$ cat src/rtl/parking_gate_ctrl_if.sv
// Request/status bundle between the parking gate controller and its requesters.
//   master : drives entry_req, exit_req, exit_spot; observes gates, pulses and status.
//   slave  : the controller side (parking_gate_ctrl).
interface parking_gate_ctrl_if;
   logic       entry_req;
   logic       exit_req;
   logic [1:0] exit_spot;
   logic       entry_gate_open;
   logic       exit_gate_open;
   logic       entry_ack;
   logic       entry_rej;
   logic       exit_ack;
   logic       exit_err;
   logic [1:0] assigned_spot;
   logic [3:0] spot_occ;
   logic [2:0] free_cnt;
   logic       full;
   logic [7:0] stat_entries;
   logic [7:0] stat_rejects;

   modport master (
      output entry_req, exit_req, exit_spot,
      input  entry_gate_open, exit_gate_open, entry_ack, entry_rej, exit_ack, exit_err,
      input  assigned_spot, spot_occ, free_cnt, full, stat_entries, stat_rejects
   );

   modport slave (
      input  entry_req, exit_req, exit_spot,
      output entry_gate_open, exit_gate_open, entry_ack, entry_rej, exit_ack, exit_err,
      output assigned_spot, spot_occ, free_cnt, full, stat_entries, stat_rejects
   );
endinterface

$ cat src/rtl/parking_gate_ctrl.sv
// Entry/exit gate sequencer for a 4-spot parking lot. Owns the occupancy register, hands each
// arriving car the lowest free spot, arbitrates simultaneous requests and holds each gate open
// for GATE_OPEN_CYCLES cycles.
// Ports:
//   clk  : system clock, rising edge
//   rst  : asynchronous active-high reset
//   bus  : parking_gate_ctrl_if.slave (requests in; gates, pulses, occupancy, counts out)
// Optional feature macro PARK_STATS_EN: builds saturating entry/reject statistics counters;
// when undefined stat_entries/stat_rejects are tied to 0.
module parking_gate_ctrl #(
   parameter int unsigned NUM_SPOTS        = 4,
   parameter int unsigned GATE_OPEN_CYCLES = 8
) (
   input logic               clk,
   input logic               rst,
   parking_gate_ctrl_if.slave bus
);
   localparam int unsigned SpotW = $clog2(NUM_SPOTS);
   localparam int unsigned CntW  = $clog2(NUM_SPOTS + 1);

   typedef enum logic [1:0] {StIdle, StEntryOpen, StExitOpen} state_e;
   typedef enum logic {SideExit, SideEntry} side_e;

   state_e               state_q, state_d;
   side_e                last_q, last_d;
   logic [7:0]           cnt_q, cnt_d;
   logic [NUM_SPOTS-1:0] occ_q, occ_d;
   logic [SpotW-1:0]     spot_q, spot_d;
   logic                 entry_arm_q, entry_arm_d;
   logic                 exit_arm_q, exit_arm_d;
   logic                 entry_ack_q, entry_ack_d;
   logic                 entry_rej_q, entry_rej_d;
   logic                 exit_ack_q, exit_ack_d;
   logic                 exit_err_q, exit_err_d;
   logic                 entry_open_q, entry_open_d;
   logic                 exit_open_q, exit_open_d;

   logic [SpotW-1:0] free_idx;
   logic [CntW-1:0]  free_cnt;
   logic             full;
   logic             entry_v, exit_v, entry_sel, exit_sel;

   // Lowest-index free spot and zero-bit count of the registered occupancy.
   always_comb begin
      free_idx = '0;
      free_cnt = '0;
      for (int i = NUM_SPOTS - 1; i >= 0; i--) begin
         if (!occ_q[i]) free_idx = SpotW'(i);
      end
      for (int i = 0; i < NUM_SPOTS; i++) begin
         free_cnt = free_cnt + CntW'(!occ_q[i]);
      end
   end

   assign full = &occ_q;

   always_comb begin
      state_d     = state_q;
      last_d      = last_q;
      cnt_d       = cnt_q;
      occ_d       = occ_q;
      spot_d      = spot_q;
      entry_ack_d = 1'b0;
      entry_rej_d = 1'b0;
      exit_ack_d  = 1'b0;
      exit_err_d  = 1'b0;
      // A request re-arms once it has been seen low.
      entry_arm_d = entry_arm_q | ~bus.entry_req;
      exit_arm_d  = exit_arm_q | ~bus.exit_req;
      entry_v     = bus.entry_req & entry_arm_q;
      exit_v      = bus.exit_req & exit_arm_q;
      entry_sel   = 1'b0;
      exit_sel    = 1'b0;

      unique case (state_q)
         StIdle: begin
            // Full lot favours exit; otherwise the side not served last wins. Loser stays armed.
            if (entry_v && exit_v) begin
               if (full || last_q == SideEntry) exit_sel = 1'b1;
               else                             entry_sel = 1'b1;
            end else begin
               entry_sel = entry_v;
               exit_sel  = exit_v;
            end

            if (entry_sel) begin
               entry_arm_d = 1'b0;
               if (full) begin
                  entry_rej_d = 1'b1;
               end else begin
                  occ_d[free_idx] = 1'b1;
                  spot_d          = free_idx;
                  last_d          = SideEntry;
                  cnt_d           = 8'(GATE_OPEN_CYCLES - 1);
                  entry_ack_d     = 1'b1;
                  state_d         = StEntryOpen;
               end
            end

            if (exit_sel) begin
               exit_arm_d = 1'b0;
               if (occ_q[bus.exit_spot]) begin
                  occ_d[bus.exit_spot] = 1'b0;
                  last_d               = SideExit;
                  cnt_d                = 8'(GATE_OPEN_CYCLES - 1);
                  exit_ack_d           = 1'b1;
                  state_d              = StExitOpen;
               end else begin
                  exit_err_d = 1'b1;
               end
            end
         end
         StEntryOpen, StExitOpen: begin
            if (cnt_q == 8'd0) state_d = StIdle;
            else               cnt_d   = cnt_q - 8'd1;
         end
         default: state_d = StIdle;
      endcase

      entry_open_d = (state_d == StEntryOpen);
      exit_open_d  = (state_d == StExitOpen);
   end

`ifdef PARK_STATS_EN
   logic [7:0] stat_entries_q, stat_entries_d;
   logic [7:0] stat_rejects_q, stat_rejects_d;

   always_comb begin
      stat_entries_d = stat_entries_q;
      stat_rejects_d = stat_rejects_q;
      if (entry_ack_q && stat_entries_q != 8'hff) stat_entries_d = stat_entries_q + 8'd1;
      if (entry_rej_q && stat_rejects_q != 8'hff) stat_rejects_d = stat_rejects_q + 8'd1;
   end

   always_ff @(posedge clk or posedge rst) begin
      if (rst) begin
         stat_entries_q <= 8'd0;
         stat_rejects_q <= 8'd0;
      end else begin
         stat_entries_q <= stat_entries_d;
         stat_rejects_q <= stat_rejects_d;
      end
   end

   assign bus.stat_entries = stat_entries_q;
   assign bus.stat_rejects = stat_rejects_q;
`else
   assign bus.stat_entries = 8'd0;
   assign bus.stat_rejects = 8'd0;
`endif

   always_ff @(posedge clk or posedge rst) begin
      if (rst) begin
         state_q      <= StIdle;
         last_q       <= SideExit;
         cnt_q        <= 8'd0;
         occ_q        <= '0;
         spot_q       <= '0;
         entry_arm_q  <= 1'b1;
         exit_arm_q   <= 1'b1;
         entry_ack_q  <= 1'b0;
         entry_rej_q  <= 1'b0;
         exit_ack_q   <= 1'b0;
         exit_err_q   <= 1'b0;
         entry_open_q <= 1'b0;
         exit_open_q  <= 1'b0;
      end else begin
         state_q      <= state_d;
         last_q       <= last_d;
         cnt_q        <= cnt_d;
         occ_q        <= occ_d;
         spot_q       <= spot_d;
         entry_arm_q  <= entry_arm_d;
         exit_arm_q   <= exit_arm_d;
         entry_ack_q  <= entry_ack_d;
         entry_rej_q  <= entry_rej_d;
         exit_ack_q   <= exit_ack_d;
         exit_err_q   <= exit_err_d;
         entry_open_q <= entry_open_d;
         exit_open_q  <= exit_open_d;
      end
   end

   assign bus.entry_gate_open = entry_open_q;
   assign bus.exit_gate_open  = exit_open_q;
   assign bus.entry_ack       = entry_ack_q;
   assign bus.entry_rej       = entry_rej_q;
   assign bus.exit_ack        = exit_ack_q;
   assign bus.exit_err        = exit_err_q;
   assign bus.assigned_spot   = spot_q;
   assign bus.spot_occ        = occ_q;
   assign bus.free_cnt        = free_cnt;
   assign bus.full            = full;
endmodule

$ cat src/flat_wrapper.sv
// flat-port wrapper written by rule: the top's interface ports become plain ports
module parking_gate_ctrl_flat 
#(
   parameter int unsigned NUM_SPOTS        = 4,
   parameter int unsigned GATE_OPEN_CYCLES = 8
)
  (clk, rst, bus_entry_req, bus_exit_req, bus_exit_spot, bus_entry_gate_open, bus_exit_gate_open, bus_entry_ack, bus_entry_rej, bus_exit_ack, bus_exit_err, bus_assigned_spot, bus_spot_occ, bus_free_cnt, bus_full, bus_stat_entries, bus_stat_rejects);
  parking_gate_ctrl_if bus_i ();
  input logic clk;
  input logic rst;
  input wire logic [$bits(bus_i.entry_req)-1:0] bus_entry_req;
  input wire logic [$bits(bus_i.exit_req)-1:0] bus_exit_req;
  input wire logic [$bits(bus_i.exit_spot)-1:0] bus_exit_spot;
  output wire logic [$bits(bus_i.entry_gate_open)-1:0] bus_entry_gate_open;
  output wire logic [$bits(bus_i.exit_gate_open)-1:0] bus_exit_gate_open;
  output wire logic [$bits(bus_i.entry_ack)-1:0] bus_entry_ack;
  output wire logic [$bits(bus_i.entry_rej)-1:0] bus_entry_rej;
  output wire logic [$bits(bus_i.exit_ack)-1:0] bus_exit_ack;
  output wire logic [$bits(bus_i.exit_err)-1:0] bus_exit_err;
  output wire logic [$bits(bus_i.assigned_spot)-1:0] bus_assigned_spot;
  output wire logic [$bits(bus_i.spot_occ)-1:0] bus_spot_occ;
  output wire logic [$bits(bus_i.free_cnt)-1:0] bus_free_cnt;
  output wire logic [$bits(bus_i.full)-1:0] bus_full;
  output wire logic [$bits(bus_i.stat_entries)-1:0] bus_stat_entries;
  output wire logic [$bits(bus_i.stat_rejects)-1:0] bus_stat_rejects;
  assign bus_i.entry_req = bus_entry_req;
  assign bus_i.exit_req = bus_exit_req;
  assign bus_i.exit_spot = bus_exit_spot;
  assign bus_entry_gate_open = bus_i.entry_gate_open;
  assign bus_exit_gate_open = bus_i.exit_gate_open;
  assign bus_entry_ack = bus_i.entry_ack;
  assign bus_entry_rej = bus_i.entry_rej;
  assign bus_exit_ack = bus_i.exit_ack;
  assign bus_exit_err = bus_i.exit_err;
  assign bus_assigned_spot = bus_i.assigned_spot;
  assign bus_spot_occ = bus_i.spot_occ;
  assign bus_free_cnt = bus_i.free_cnt;
  assign bus_full = bus_i.full;
  assign bus_stat_entries = bus_i.stat_entries;
  assign bus_stat_rejects = bus_i.stat_rejects;
  parking_gate_ctrl #(.NUM_SPOTS(NUM_SPOTS), .GATE_OPEN_CYCLES(GATE_OPEN_CYCLES)) u_core (.clk(clk), .rst(rst), .bus(bus_i));
endmodule
$ cat config.mk
export PLATFORM = ihp-sg13g2
export DESIGN_NAME = parking_gate_ctrl_flat
export DESIGN_NICKNAME = d
export VERILOG_FILES = /design/src/rtl/parking_gate_ctrl_if.sv /design/src/rtl/parking_gate_ctrl.sv /design/src/flat_wrapper.sv
export SDC_FILE = /design/constraint.sdc
export NUM_CORES = 1
export LEC_CHECK = 0
export BUFFER_PORTS_ARGS = -buffer_cell sg13g2_buf_1
export CORE_MARGIN = 20
export CORE_UTILIZATION = 55
export DETAILED_ROUTE_END_ITERATION = 12
export GPL_ROUTABILITY_DRIVEN = 0
export PLACE_DENSITY_LB_ADDON = 0.1
export SLEW_MARGIN = 20
export SYNTH_ARGS = -nofsm -noshare
export SYNTH_HDL_FRONTEND = slang
export SYNTH_SLANG_ARGS = --single-unit
export TNS_END_PERCENT = 100
$ cat constraint.sdc
create_clock -name clk -period 2.52 [get_ports clk]
set_clock_uncertainty 0.2 [all_clocks]
set_input_delay 0.504 -clock clk [delete_from_list [all_inputs] [get_ports clk]]
set_output_delay 0.504 -clock clk [all_outputs]
set_load 0.02 [all_outputs]
==> run summary, run 1 <==
CTS Sinks = 23
CTS Buf Count = 5
Max H-tree Level = 2
pre-CTS setup slack = 0.837 ns
library cells used by synthesis = 28
Yosys reg bits = 23
detailed-route DRC error count = 0
Fill cells = 218
share of cells above drive strength 1 = 3.70%
Area Overhead vs Synth = 9.28%
DR WL/cell = 25.0 µm
Setup-failing EPs final = 0
hold buffer count at CTS = 0
Post-DP HPWL = 3740 µm
hold slack = 0.123 ns
final setup margin = 0.695 ns
DIE HEIGHT = 106 µm
post-placement cell count = 183
first-pass GRT wire length = 7630 µm
vias in the first global route = 1,196
Worst Path Required = 1.82 ns
routed wire length = 4730 µm
diode count = 0
Clock Latency Late Sink = 0.20 ns
Post-Route Utilization = 66.1%
Pleak = 93.4 nW
pwr dens = 233 nW/µm²
Hold Crit Class = reg2reg
crit path kind = reg2out
max-fanout violation count = 0
Total GRT Usage = 6.37%
die width = 106 µm
CP top delay family = simple AND/OR/NAND/NOR gates
vias per cell = 6.33
highest net fanout along the worst path = 8
Fin. Hold Viols = 0
Syn. warnings = 1
CTS tree = done
number of DRC markers in iteration 0 = 55
fin nets = 196
register area share after synthesis = 46.9%
Clock Tree Root = buf_2
fin crit share = 72.4%
core area = 3980 µm²
Startpoint Class = flop
worst vdd ir = 1.42 mV
vias = 1,196
Clock Path Buffers = 2
initial antenna violation count = 0
first-pass detailed-route iteration total = 4
crit-path max cell delay = 0.37 ns
Post-Synthesis Cells = 159
# rows = 16
largest net degree at the start of global routing = 9
Finished Layout Cells = 189
Final ANT Viol Nets = 0
max-slew violations = 0
Max Fclk = 548 MHz
buffer and inverter count on the worst path = 2
Clock Pin Slew Worst Setup and Hold Paths = 0.07 ns
gr ovfl total = 0
Synth area leader = dfrbpq_1
CP arrival = 1.12 ns
worst slew pin tran = 0.368 ns
# IOs = 38
setup bufs post-CTS = 0
Die ar. = 11,300 µm²
RSZ-0062 raised after global routing = false
status = complete, no violations
area share of the largest cell type after synthesis = 46.9%
Starting Density = 60.4%
CP endpoint kind = output pin
setup TNS = 0 ns
average size of a mapped cell = 15.1 µm²
post-synth design cell area = 2400 µm²
Synth area leaders = dfrbpq_1 47%, o21ai_1 5.3%, buf_1 5.1%
slowest cell on the critical path = nand4_1
fin crit period = 1.82 ns
Port Buffer Count = 21
tap cells = 0
crit-path cells = nand4_1 -> inv_1 -> buf_1
post-cts resize count = 0
Slew headroom = 85.3%
max-cap violations = 0
[cells in the mapped netlist]
master	count
nor4_1	5
a21o_1	3
inv_1	9
buf_2	1
dfrbpq_1	23
a21oi_1	11
and4_1	1
xor2_1	2
and3_1	1
nand3b_1	3
o21ai_1	14
a221oi_1	2
nor4_2	1
nand2b_1	5
or2_1	1
nor3_1	4
nand2_1	8
nand3_1	8
nor2b_1	7
buf_1	17
nor2_1	12
and2_1	4
tielo	1
nand4_1	3
mux2_2	1
mux2_1	3
a22oi_1	6
xnor2_1	3
[where the power goes]
group                   switching, mW  total, mW  internal [mW]
logic                          0.0237     0.0302        0.00652
clock network                  0.0740      0.115         0.0409
registers      0.00000000000000000610      0.467          0.467
[per-stage QoR]
| step | power (mW) | cell area, µm² |
|---|---|---|
| after global routing | 0.635 | 2630 |
| final | 0.613 | 2630 |
| after floorplan | 0.502 | 2510 |
| after detailed placement | 0.504 | 2580 |
| after CTS | 0.616 | 2630 |
| after global placement | 0.504 | 2580 |
[layer usage]
metal	routed length (µm)	track usage (%)
Metal3	2330	10.9
Metal2	2250	15.1
Metal4	140	0
Metal5	8	0
[final timing paths]
kind                                         from                     endpoint  slack (ns)  cells after the start
max                        u_core.bus.spot_occ[1]                     bus_full        0.70                      3
min                               u_core.cnt_q[7]              u_core.cnt_q[7]        0.12                      2
max reg2reg                u_core.bus.spot_occ[1]              u_core.cnt_q[4]        0.94                      4
min reg2reg                       u_core.cnt_q[7]              u_core.cnt_q[7]        0.12                      2
max in group asynchronous                     rst  u_core.bus.assigned_spot[1]        1.26                      4
min in group asynchronous                     rst   u_core.bus.entry_gate_open        0.55                      3
[state kept, by name, indices dropped and copies added, names as in the netlist]
register and cells:
u_core.exit_arm_q 1, u_core.bus.exit_err 1, u_core.bus.entry_ack 1, u_core.bus.entry_gate_open 1, u_core.cnt_q 8, u_core.bus.entry_rej 1, u_core.entry_arm_q 1, u_core.bus.exit_gate_open 1
u_core.last_q 1, u_core.bus.exit_ack 1, u_core.bus.spot_occ 4, u_core.bus.assigned_spot 2
[layout by cell type, fill, tap and decap left out, types with 2 or more instances in the layout]
cell | synthesis | layout
o21ai_1 | 14 | 14
mux2_1 | 3 | 3
a21o_1 | 3 | 3
nand3b_1 | 3 | 3
nand3_1 | 8 | 8
nand4_1 | 3 | 3
tielo | 1 | 16
buf_1 | 17 | 27
nor2_1 | 12 | 12
a21oi_1 | 11 | 11
and2_1 | 4 | 4
nor2b_1 | 7 | 7
nand2b_1 | 5 | 5
inv_1 | 9 | 10
a22oi_1 | 6 | 6
a221oi_1 | 2 | 2
nor3_1 | 4 | 4
buf_2 | 1 | 5
dfrbpq_1 | 23 | 23
nor4_1 | 5 | 5
nand2_1 | 8 | 8
xnor2_1 | 3 | 3
xor2_1 | 2 | 2
[cell type report]
cell class	instances	area, µm²	area share [%]
clock inverters	1	5.44	0.207
tie cells	16	116	4.42
inverters	9	49.0	1.86
flip-flops and latches	23	1130	42.9
repair buffers	27	196	7.46
multi-input cells	108	1090	41.4
clock buffers	5	45.4	1.73
[cell families after synthesis]
group	count (synthesis)	synth area share [%]
mux	4	3.09
simple gates	63	24.2
compound gates	36	14.9
xor+xnor	5	3.02
flops	23	46.9
other cells	1	0.302
buf+inv	27	7.55
[tightest hold or removal path, cell delays in order (launching register included)]
cell	delay [ns]
dfrbpq_1	0.21
o21ai_1	0.05
a21oi_1	0.04
No activity file was read; power rests on OpenSTA's default activity.
==> run 2, diff against run 1 <==
CORE_UTILIZATION = 53   (was 55)
clock period = 1.8 ns   (was 2.52 ns; I/O delays follow)
==> run 2 against run 1 <==
Net effect:
- register-to-register slack worse by 0.66 ns
- setup slack worse by 0.55 ns
- largest cell class unchanged
- combinational power up 39%
- critical endpoint unchanged
==> run summary, run 2 (synthesized netlist as in run 1, its figures left out) <==
core area = 4290 µm²
Clock Tree Root = buf_2
Setup-failing EPs final = 0
Pleak = 113 nW
reg-to-reg critical path startpoint = u_core.bus.spot_occ[1]
setup slack, reg-to-reg = 0.28 ns
share of cells above drive strength 1 = 3.70%
register bank with the most flops = u_core.cnt_q
CP arrival = 1.09 ns
crit-path cells = nand4_1 -> inv_1 -> buf_1
crit-path max cell delay = 0.35 ns
setup TNS = 0 ns
setup bufs post-CTS = 0
largest net degree at the start of global routing = 9
worst slew pin tran = 0.364 ns
leading cell type in the layout, fill and taps excluded = buf_1
Clock Pin Slew Worst Setup and Hold Paths = 0.07 ns
vias = 1,130
r2r worst-path depth = 4
Starting Density = 56.1%
hold buffer count at CTS = 0
fin crit period = 1.65 ns
Area Overhead vs Synth = 9.28%
CP endpoint = bus_full
number of DRC markers in iteration 0 = 62
Die ar. = 11,500 µm²
CP endpoint kind = output pin
fin nets = 196
Hold Crit Class = reg2reg
highest net fanout along the worst path = 8
# IOs = 38
diode count = 0
post-cts resize count = 0
DR WL/cell = 24.0 µm
DIE HEIGHT = 107 µm
RSZ-0062 raised after global routing = false
CTS Buf Count = 5
Tot Pwr = 0.858 mW
pwr dens = 326 nW/µm²
r2r endpoint = u_core.bus.spot_occ[3]
CTS tree = done
Clock Latency Late Sink = 0.20 ns
first-pass GRT wire length = 7260 µm
tap cells = 0
Clock Path Buffers = 2
max-fanout violation count = 0
Worst Path Required = 1.24 ns
max reg flops = 8
max-slew violations = 0
vias per cell = 5.98
Final ANT Viol Nets = 0
# rows = 17
Max H-tree Level = 2
vias in the first global route = 1,170
gr ovfl total = 0
Slew headroom = 85.5%
crit path kind = reg2out
fin crit share = 91.9%
commonest non-fill, non-tap cells in the layout = 27 x buf_1, 23 x dfrbpq_1, 16 x tielo, 14 x o21ai_1, 12 x nor2_1
detailed-route DRC error count = 0
Max Fclk = 605 MHz
crit path from = u_core.bus.spot_occ[1]
status = complete, no violations
Startpoint Class = flop
routed wire length = 4530 µm
die width = 107 µm
max-cap violations = 0
initial antenna violation count = 0
slowest cell on the critical path = nand4_1
Post-DP HPWL = 3580 µm
Fin. Hold Viols = 0
CTS Sinks = 23
Port Buffer Count = 21
worst vdd ir = 1.91 mV
Total GRT Usage = 5.96%
first-pass detailed-route iteration total = 4
## run 2: cell counts in the layout (fill, tap and decap cells not counted)
Identical to the previous run, type by type.
## run 2: layout make-up
type                    instances  area (µm²)
repair buffers                 27         196
flip-flops and latches         23        1130
tie cells                      16         116
clock buffers                   5        45.4
clock inverters                 1        5.44
inverters                       9        49.0
fillers                       236        1660
multi-input cells             108        1090
## run 2: report_power, final
group	total, mW	switching, mW	internal, mW
sequential	0.654	0.00000000000000000819	0.654
clock	0.161	0.104	0.0573
combinational	0.0420	0.0328	0.00913
total	0.858	0.137	0.721
## run 2: per-layer routing
metal   global-route usage (%)  wire (µm)  part of all wire [%]
Metal5                       0          0                     0
Metal4                       0         89                   2.0
Metal3                    10.0       2200                    49
Metal2                    14.4       2240                    49
## run 2: worst min-delay path by stage
| stage | startpoint | end | slack (ns) | cells past startpoint |
|---|---|---|---|---|
| 2_1_floorplan | u_core.cnt_q[7] | u_core.cnt_q[7] | 0.08 | 2 |
| 3_5_place_dp | u_core.bus.assigned_spot[1] | u_core.bus.assigned_spot[1] | 0.09 | 2 |
| 4_1_cts | u_core.bus.assigned_spot[1] | u_core.bus.assigned_spot[1] | 0.11 | 2 |
| 5_1_grt | bus_exit_req | u_core.exit_arm_q | 0.15 | 2 |
| 6_report | u_core.bus.assigned_spot[1] | u_core.bus.assigned_spot[1] | 0.11 | 2 |
| 3_3_place_gp | u_core.bus.assigned_spot[1] | u_core.bus.assigned_spot[1] | 0.08 | 2 |
## run 2: per-stage QoR
step           setup slack [ns]  hold WS (ns)  std cells  cell area (µm²)  util, %
2_1_floorplan             0.378        0.0762        174             2510        -
3_3_place_gp              0.287        0.0794        183             2580     60.1
3_5_place_dp              0.287        0.0857        183             2580     60.1
4_1_cts                   0.174         0.105        189             2630     61.3
5_1_grt                  0.0421         0.145        189             2630     61.3
6_report                  0.147         0.106        189             2630     61.3
## run 2: worst max-delay path, delay by kind of cell (launching register included)
| kind | cells | cell delay (ns) |
|---|---|---|
| and+or+nand+nor | 1 | 0.35 |
| DFF | 1 | 0.28 |
| buffers and inverters | 2 | 0.27 |
==> run 3, diff against run 2 <==
--- a/config.mk
+++ b/config.mk
@@ -12,4 +12,6 @@
 export GPL_ROUTABILITY_DRIVEN = 0
 export PLACE_DENSITY_LB_ADDON = 0.1
+export SETUP_SLACK_MARGIN = 0.2
+export SKIP_LAST_GASP = 1
 export SLEW_MARGIN = 20
 export SYNTH_ARGS = -nofsm -noshare
==> constraint.sdc (replaced) <==
create_clock -name clk -period 1.8 [get_ports clk]
set_clock_uncertainty 0.2 [all_clocks]
set_input_delay 0 -clock clk [delete_from_list [all_inputs] [get_ports clk]]
set_output_delay 0 -clock clk [all_outputs]
set_load 0.02 [all_outputs]
==> run 3 against run 2 <==
Net effect:
- via count up 3.1%
- core utilization is 1.9 points higher
- sequential power about the same
- total power up 0.61%
- setup slack improved by 0.19 ns
- die area unchanged
- worst hold slack worse by 0.013 ns
- largest power group unchanged
- highest routed layer unchanged
==> run summary, run 3 (synthesized netlist as in run 1, its figures left out) <==
die width = 107 µm
status = complete, no violations
number of DRC markers in iteration 0 = 64
top sig layer = Metal4
Metal4 routed WL = 152 µm
crit-path cells = nand4_1 -> nand3_1 -> nand3_1 -> a221oi_1
Comb pwr share = 5.6%
slowest cell on the critical path = nand4_1
leading cell type in the layout, fill and taps excluded = buf_1
CTS Buf Count = 5
Startpoint Class = flop
Port Buffer Count = 21
pwr dens = 319 nW/µm²
max reg flops = 8
Die ar. = 11,500 µm²
Starting Density = 56.1%
CP arrival = 1.32 ns
fin crit period = 1.46 ns
crit-path max cell delay = 0.32 ns
fin crit share = 81.3%
Metal3 WL = 2270 µm
Total GRT Usage = 6.24%
power share of the sequential group = 75.9%
setup slack, reg-to-reg = 0.34 ns
CTS Sinks = 23
setup bufs post-CTS = 0
detailed-route DRC error count = 0
vias in the first global route = 1,273
Clock Path Buffers = 2
CP endpoint = u_core.cnt_q[4]
CTS tree = done
P_int = 0.727 mW
max-cap violations = 0
Worst Path Required = 1.66 ns
Clock Latency Late Sink = 0.20 ns
switch share = 15.8%
r2r endpoint = u_core.cnt_q[4]
Slew headroom = 85.5%
Max H-tree Level = 2
vias per cell = 6.01
core area = 4290 µm²
RSZ-0062 raised after global routing = false
largest net degree at the start of global routing = 9
worst slew pin tran = 0.365 ns
worst vdd ir = 2.62 mV
WL Metal2 = 2140 µm
max-slew violations = 0
share of cells above drive strength 1 = 3.61%
gr ovfl total = 0
# rows = 17
first-pass detailed-route iteration total = 4
reg-to-reg critical path startpoint = u_core.bus.spot_occ[1]
vias = 1,165
DR WL/cell = 23.5 µm
Post-Route Utilization = 63.2%
clock power share = 18.6%
Final ANT Viol Nets = 0
Setup-failing EPs final = 0
first-pass GRT wire length = 7770 µm
Clock Tree Root = buf_2
tap cells = 0
fin nets = 201
setup TNS = 0 ns
DIE HEIGHT = 107 µm
diode count = 0
Crit path top cell by count = nand3_1
Pleak = 107 nW
# IOs = 38
Max Fclk = 683 MHz
initial antenna violation count = 0
max-fanout violation count = 0
Tot Pwr = 0.863 mW
Area Overhead vs Synth = 12.7%
Psw = 0.136 mW
Fin. Hold Viols = 0
routed wire length = 4560 µm
crit path from = u_core.bus.spot_occ[1]
register bank with the most flops = u_core.cnt_q
Post-DP HPWL = 3560 µm
highest net fanout along the worst path = 8
CP endpoint kind = flop
crit path kind = reg2reg
Hold Crit Class = reg2reg
r2r worst-path depth = 4
commonest non-fill, non-tap cells in the layout = 27 x buf_1, 23 x dfrbpq_1, 16 x tielo, 14 x o21ai_1, 12 x nor2_1
Clock Pin Slew Worst Setup and Hold Paths = 0.06 ns
[run 3: cell count changes in the layout (fill, tap and decap cells not counted), sizes merged]
cell,previous run,this run
dlygate4sd3,0,5
[run 3: metal layers]
layer,track usage (%),vias to the layer above
Metal4,0,0
Metal1,-,614
Metal3,10.9,32
Metal5,0,-
Metal2,14.4,519
[run 3: area by class of cell]
cell class | instances | area, µm²
flip-flops and latches | 23 | 1130
clock inverters | 1 | 5.44
clock buffers | 5 | 45.4
tie cells | 16 | 116
inverters | 9 | 49.0
multi-input cells | 108 | 1090
fillers | 246 | 1580
repair buffers | 32 | 278
[run 3: worst min path at each step]
| stage | slack (ns) | to | start | cells after the start |
|---|---|---|---|---|
| floorplan | -0.11 | u_core.exit_arm_q | bus_exit_req | 1 |
| global placement | -0.01 | u_core.exit_arm_q | bus_exit_req | 2 |
| detailed placement | -0.01 | u_core.exit_arm_q | bus_exit_req | 2 |
| CTS | 0.1 | u_core.bus.assigned_spot[1] | u_core.bus.assigned_spot[1] | 2 |
| global route | 0.13 | u_core.bus.assigned_spot[1] | u_core.bus.assigned_spot[1] | 2 |
| finish | 0.09 | u_core.bus.assigned_spot[1] | u_core.bus.assigned_spot[1] | 2 |
[run 3: power by group through the flow]
stage	Sequential, mW	Clock, mW	Combinational, mW
after floorplan	0.666	0	0.0363
after global placement	0.666	0	0.0392
after detailed placement	0.666	0	0.0393
after CTS	0.654	0.167	0.0458
after global routing	0.652	0.189	0.0534
final	0.655	0.160	0.0480
[run 3: worst max-delay path, delay by kind of cell (launching register included)]
| family | cells | cell delay [ns] |
|---|---|---|
| AOI/OAI and AO/OA | 1 | 0.18 |
| DFF | 1 | 0.28 |
| and+or+nand+nor | 3 | 0.66 |
[run 3: what timing repair did]
item	4_1_cts	5_1_grt
gates resized for setup	0	0
hold endpoints to repair	12	0
hold buffers	5	0
[run 3: metrics by stage]
stage | cells | area [µm²] | worst slack [ns] | hold slack (ns)
6_report | 194 | 2710 | 0.336 | 0.0927
3_3_place_gp | 183 | 2580 | 0.413 | -0.0148
3_5_place_dp | 183 | 2580 | 0.352 | -0.0109
4_1_cts | 194 | 2710 | 0.332 | 0.0968
2_1_floorplan | 174 | 2510 | 0.404 | -0.111
5_1_grt | 194 | 2710 | 0.203 | 0.127
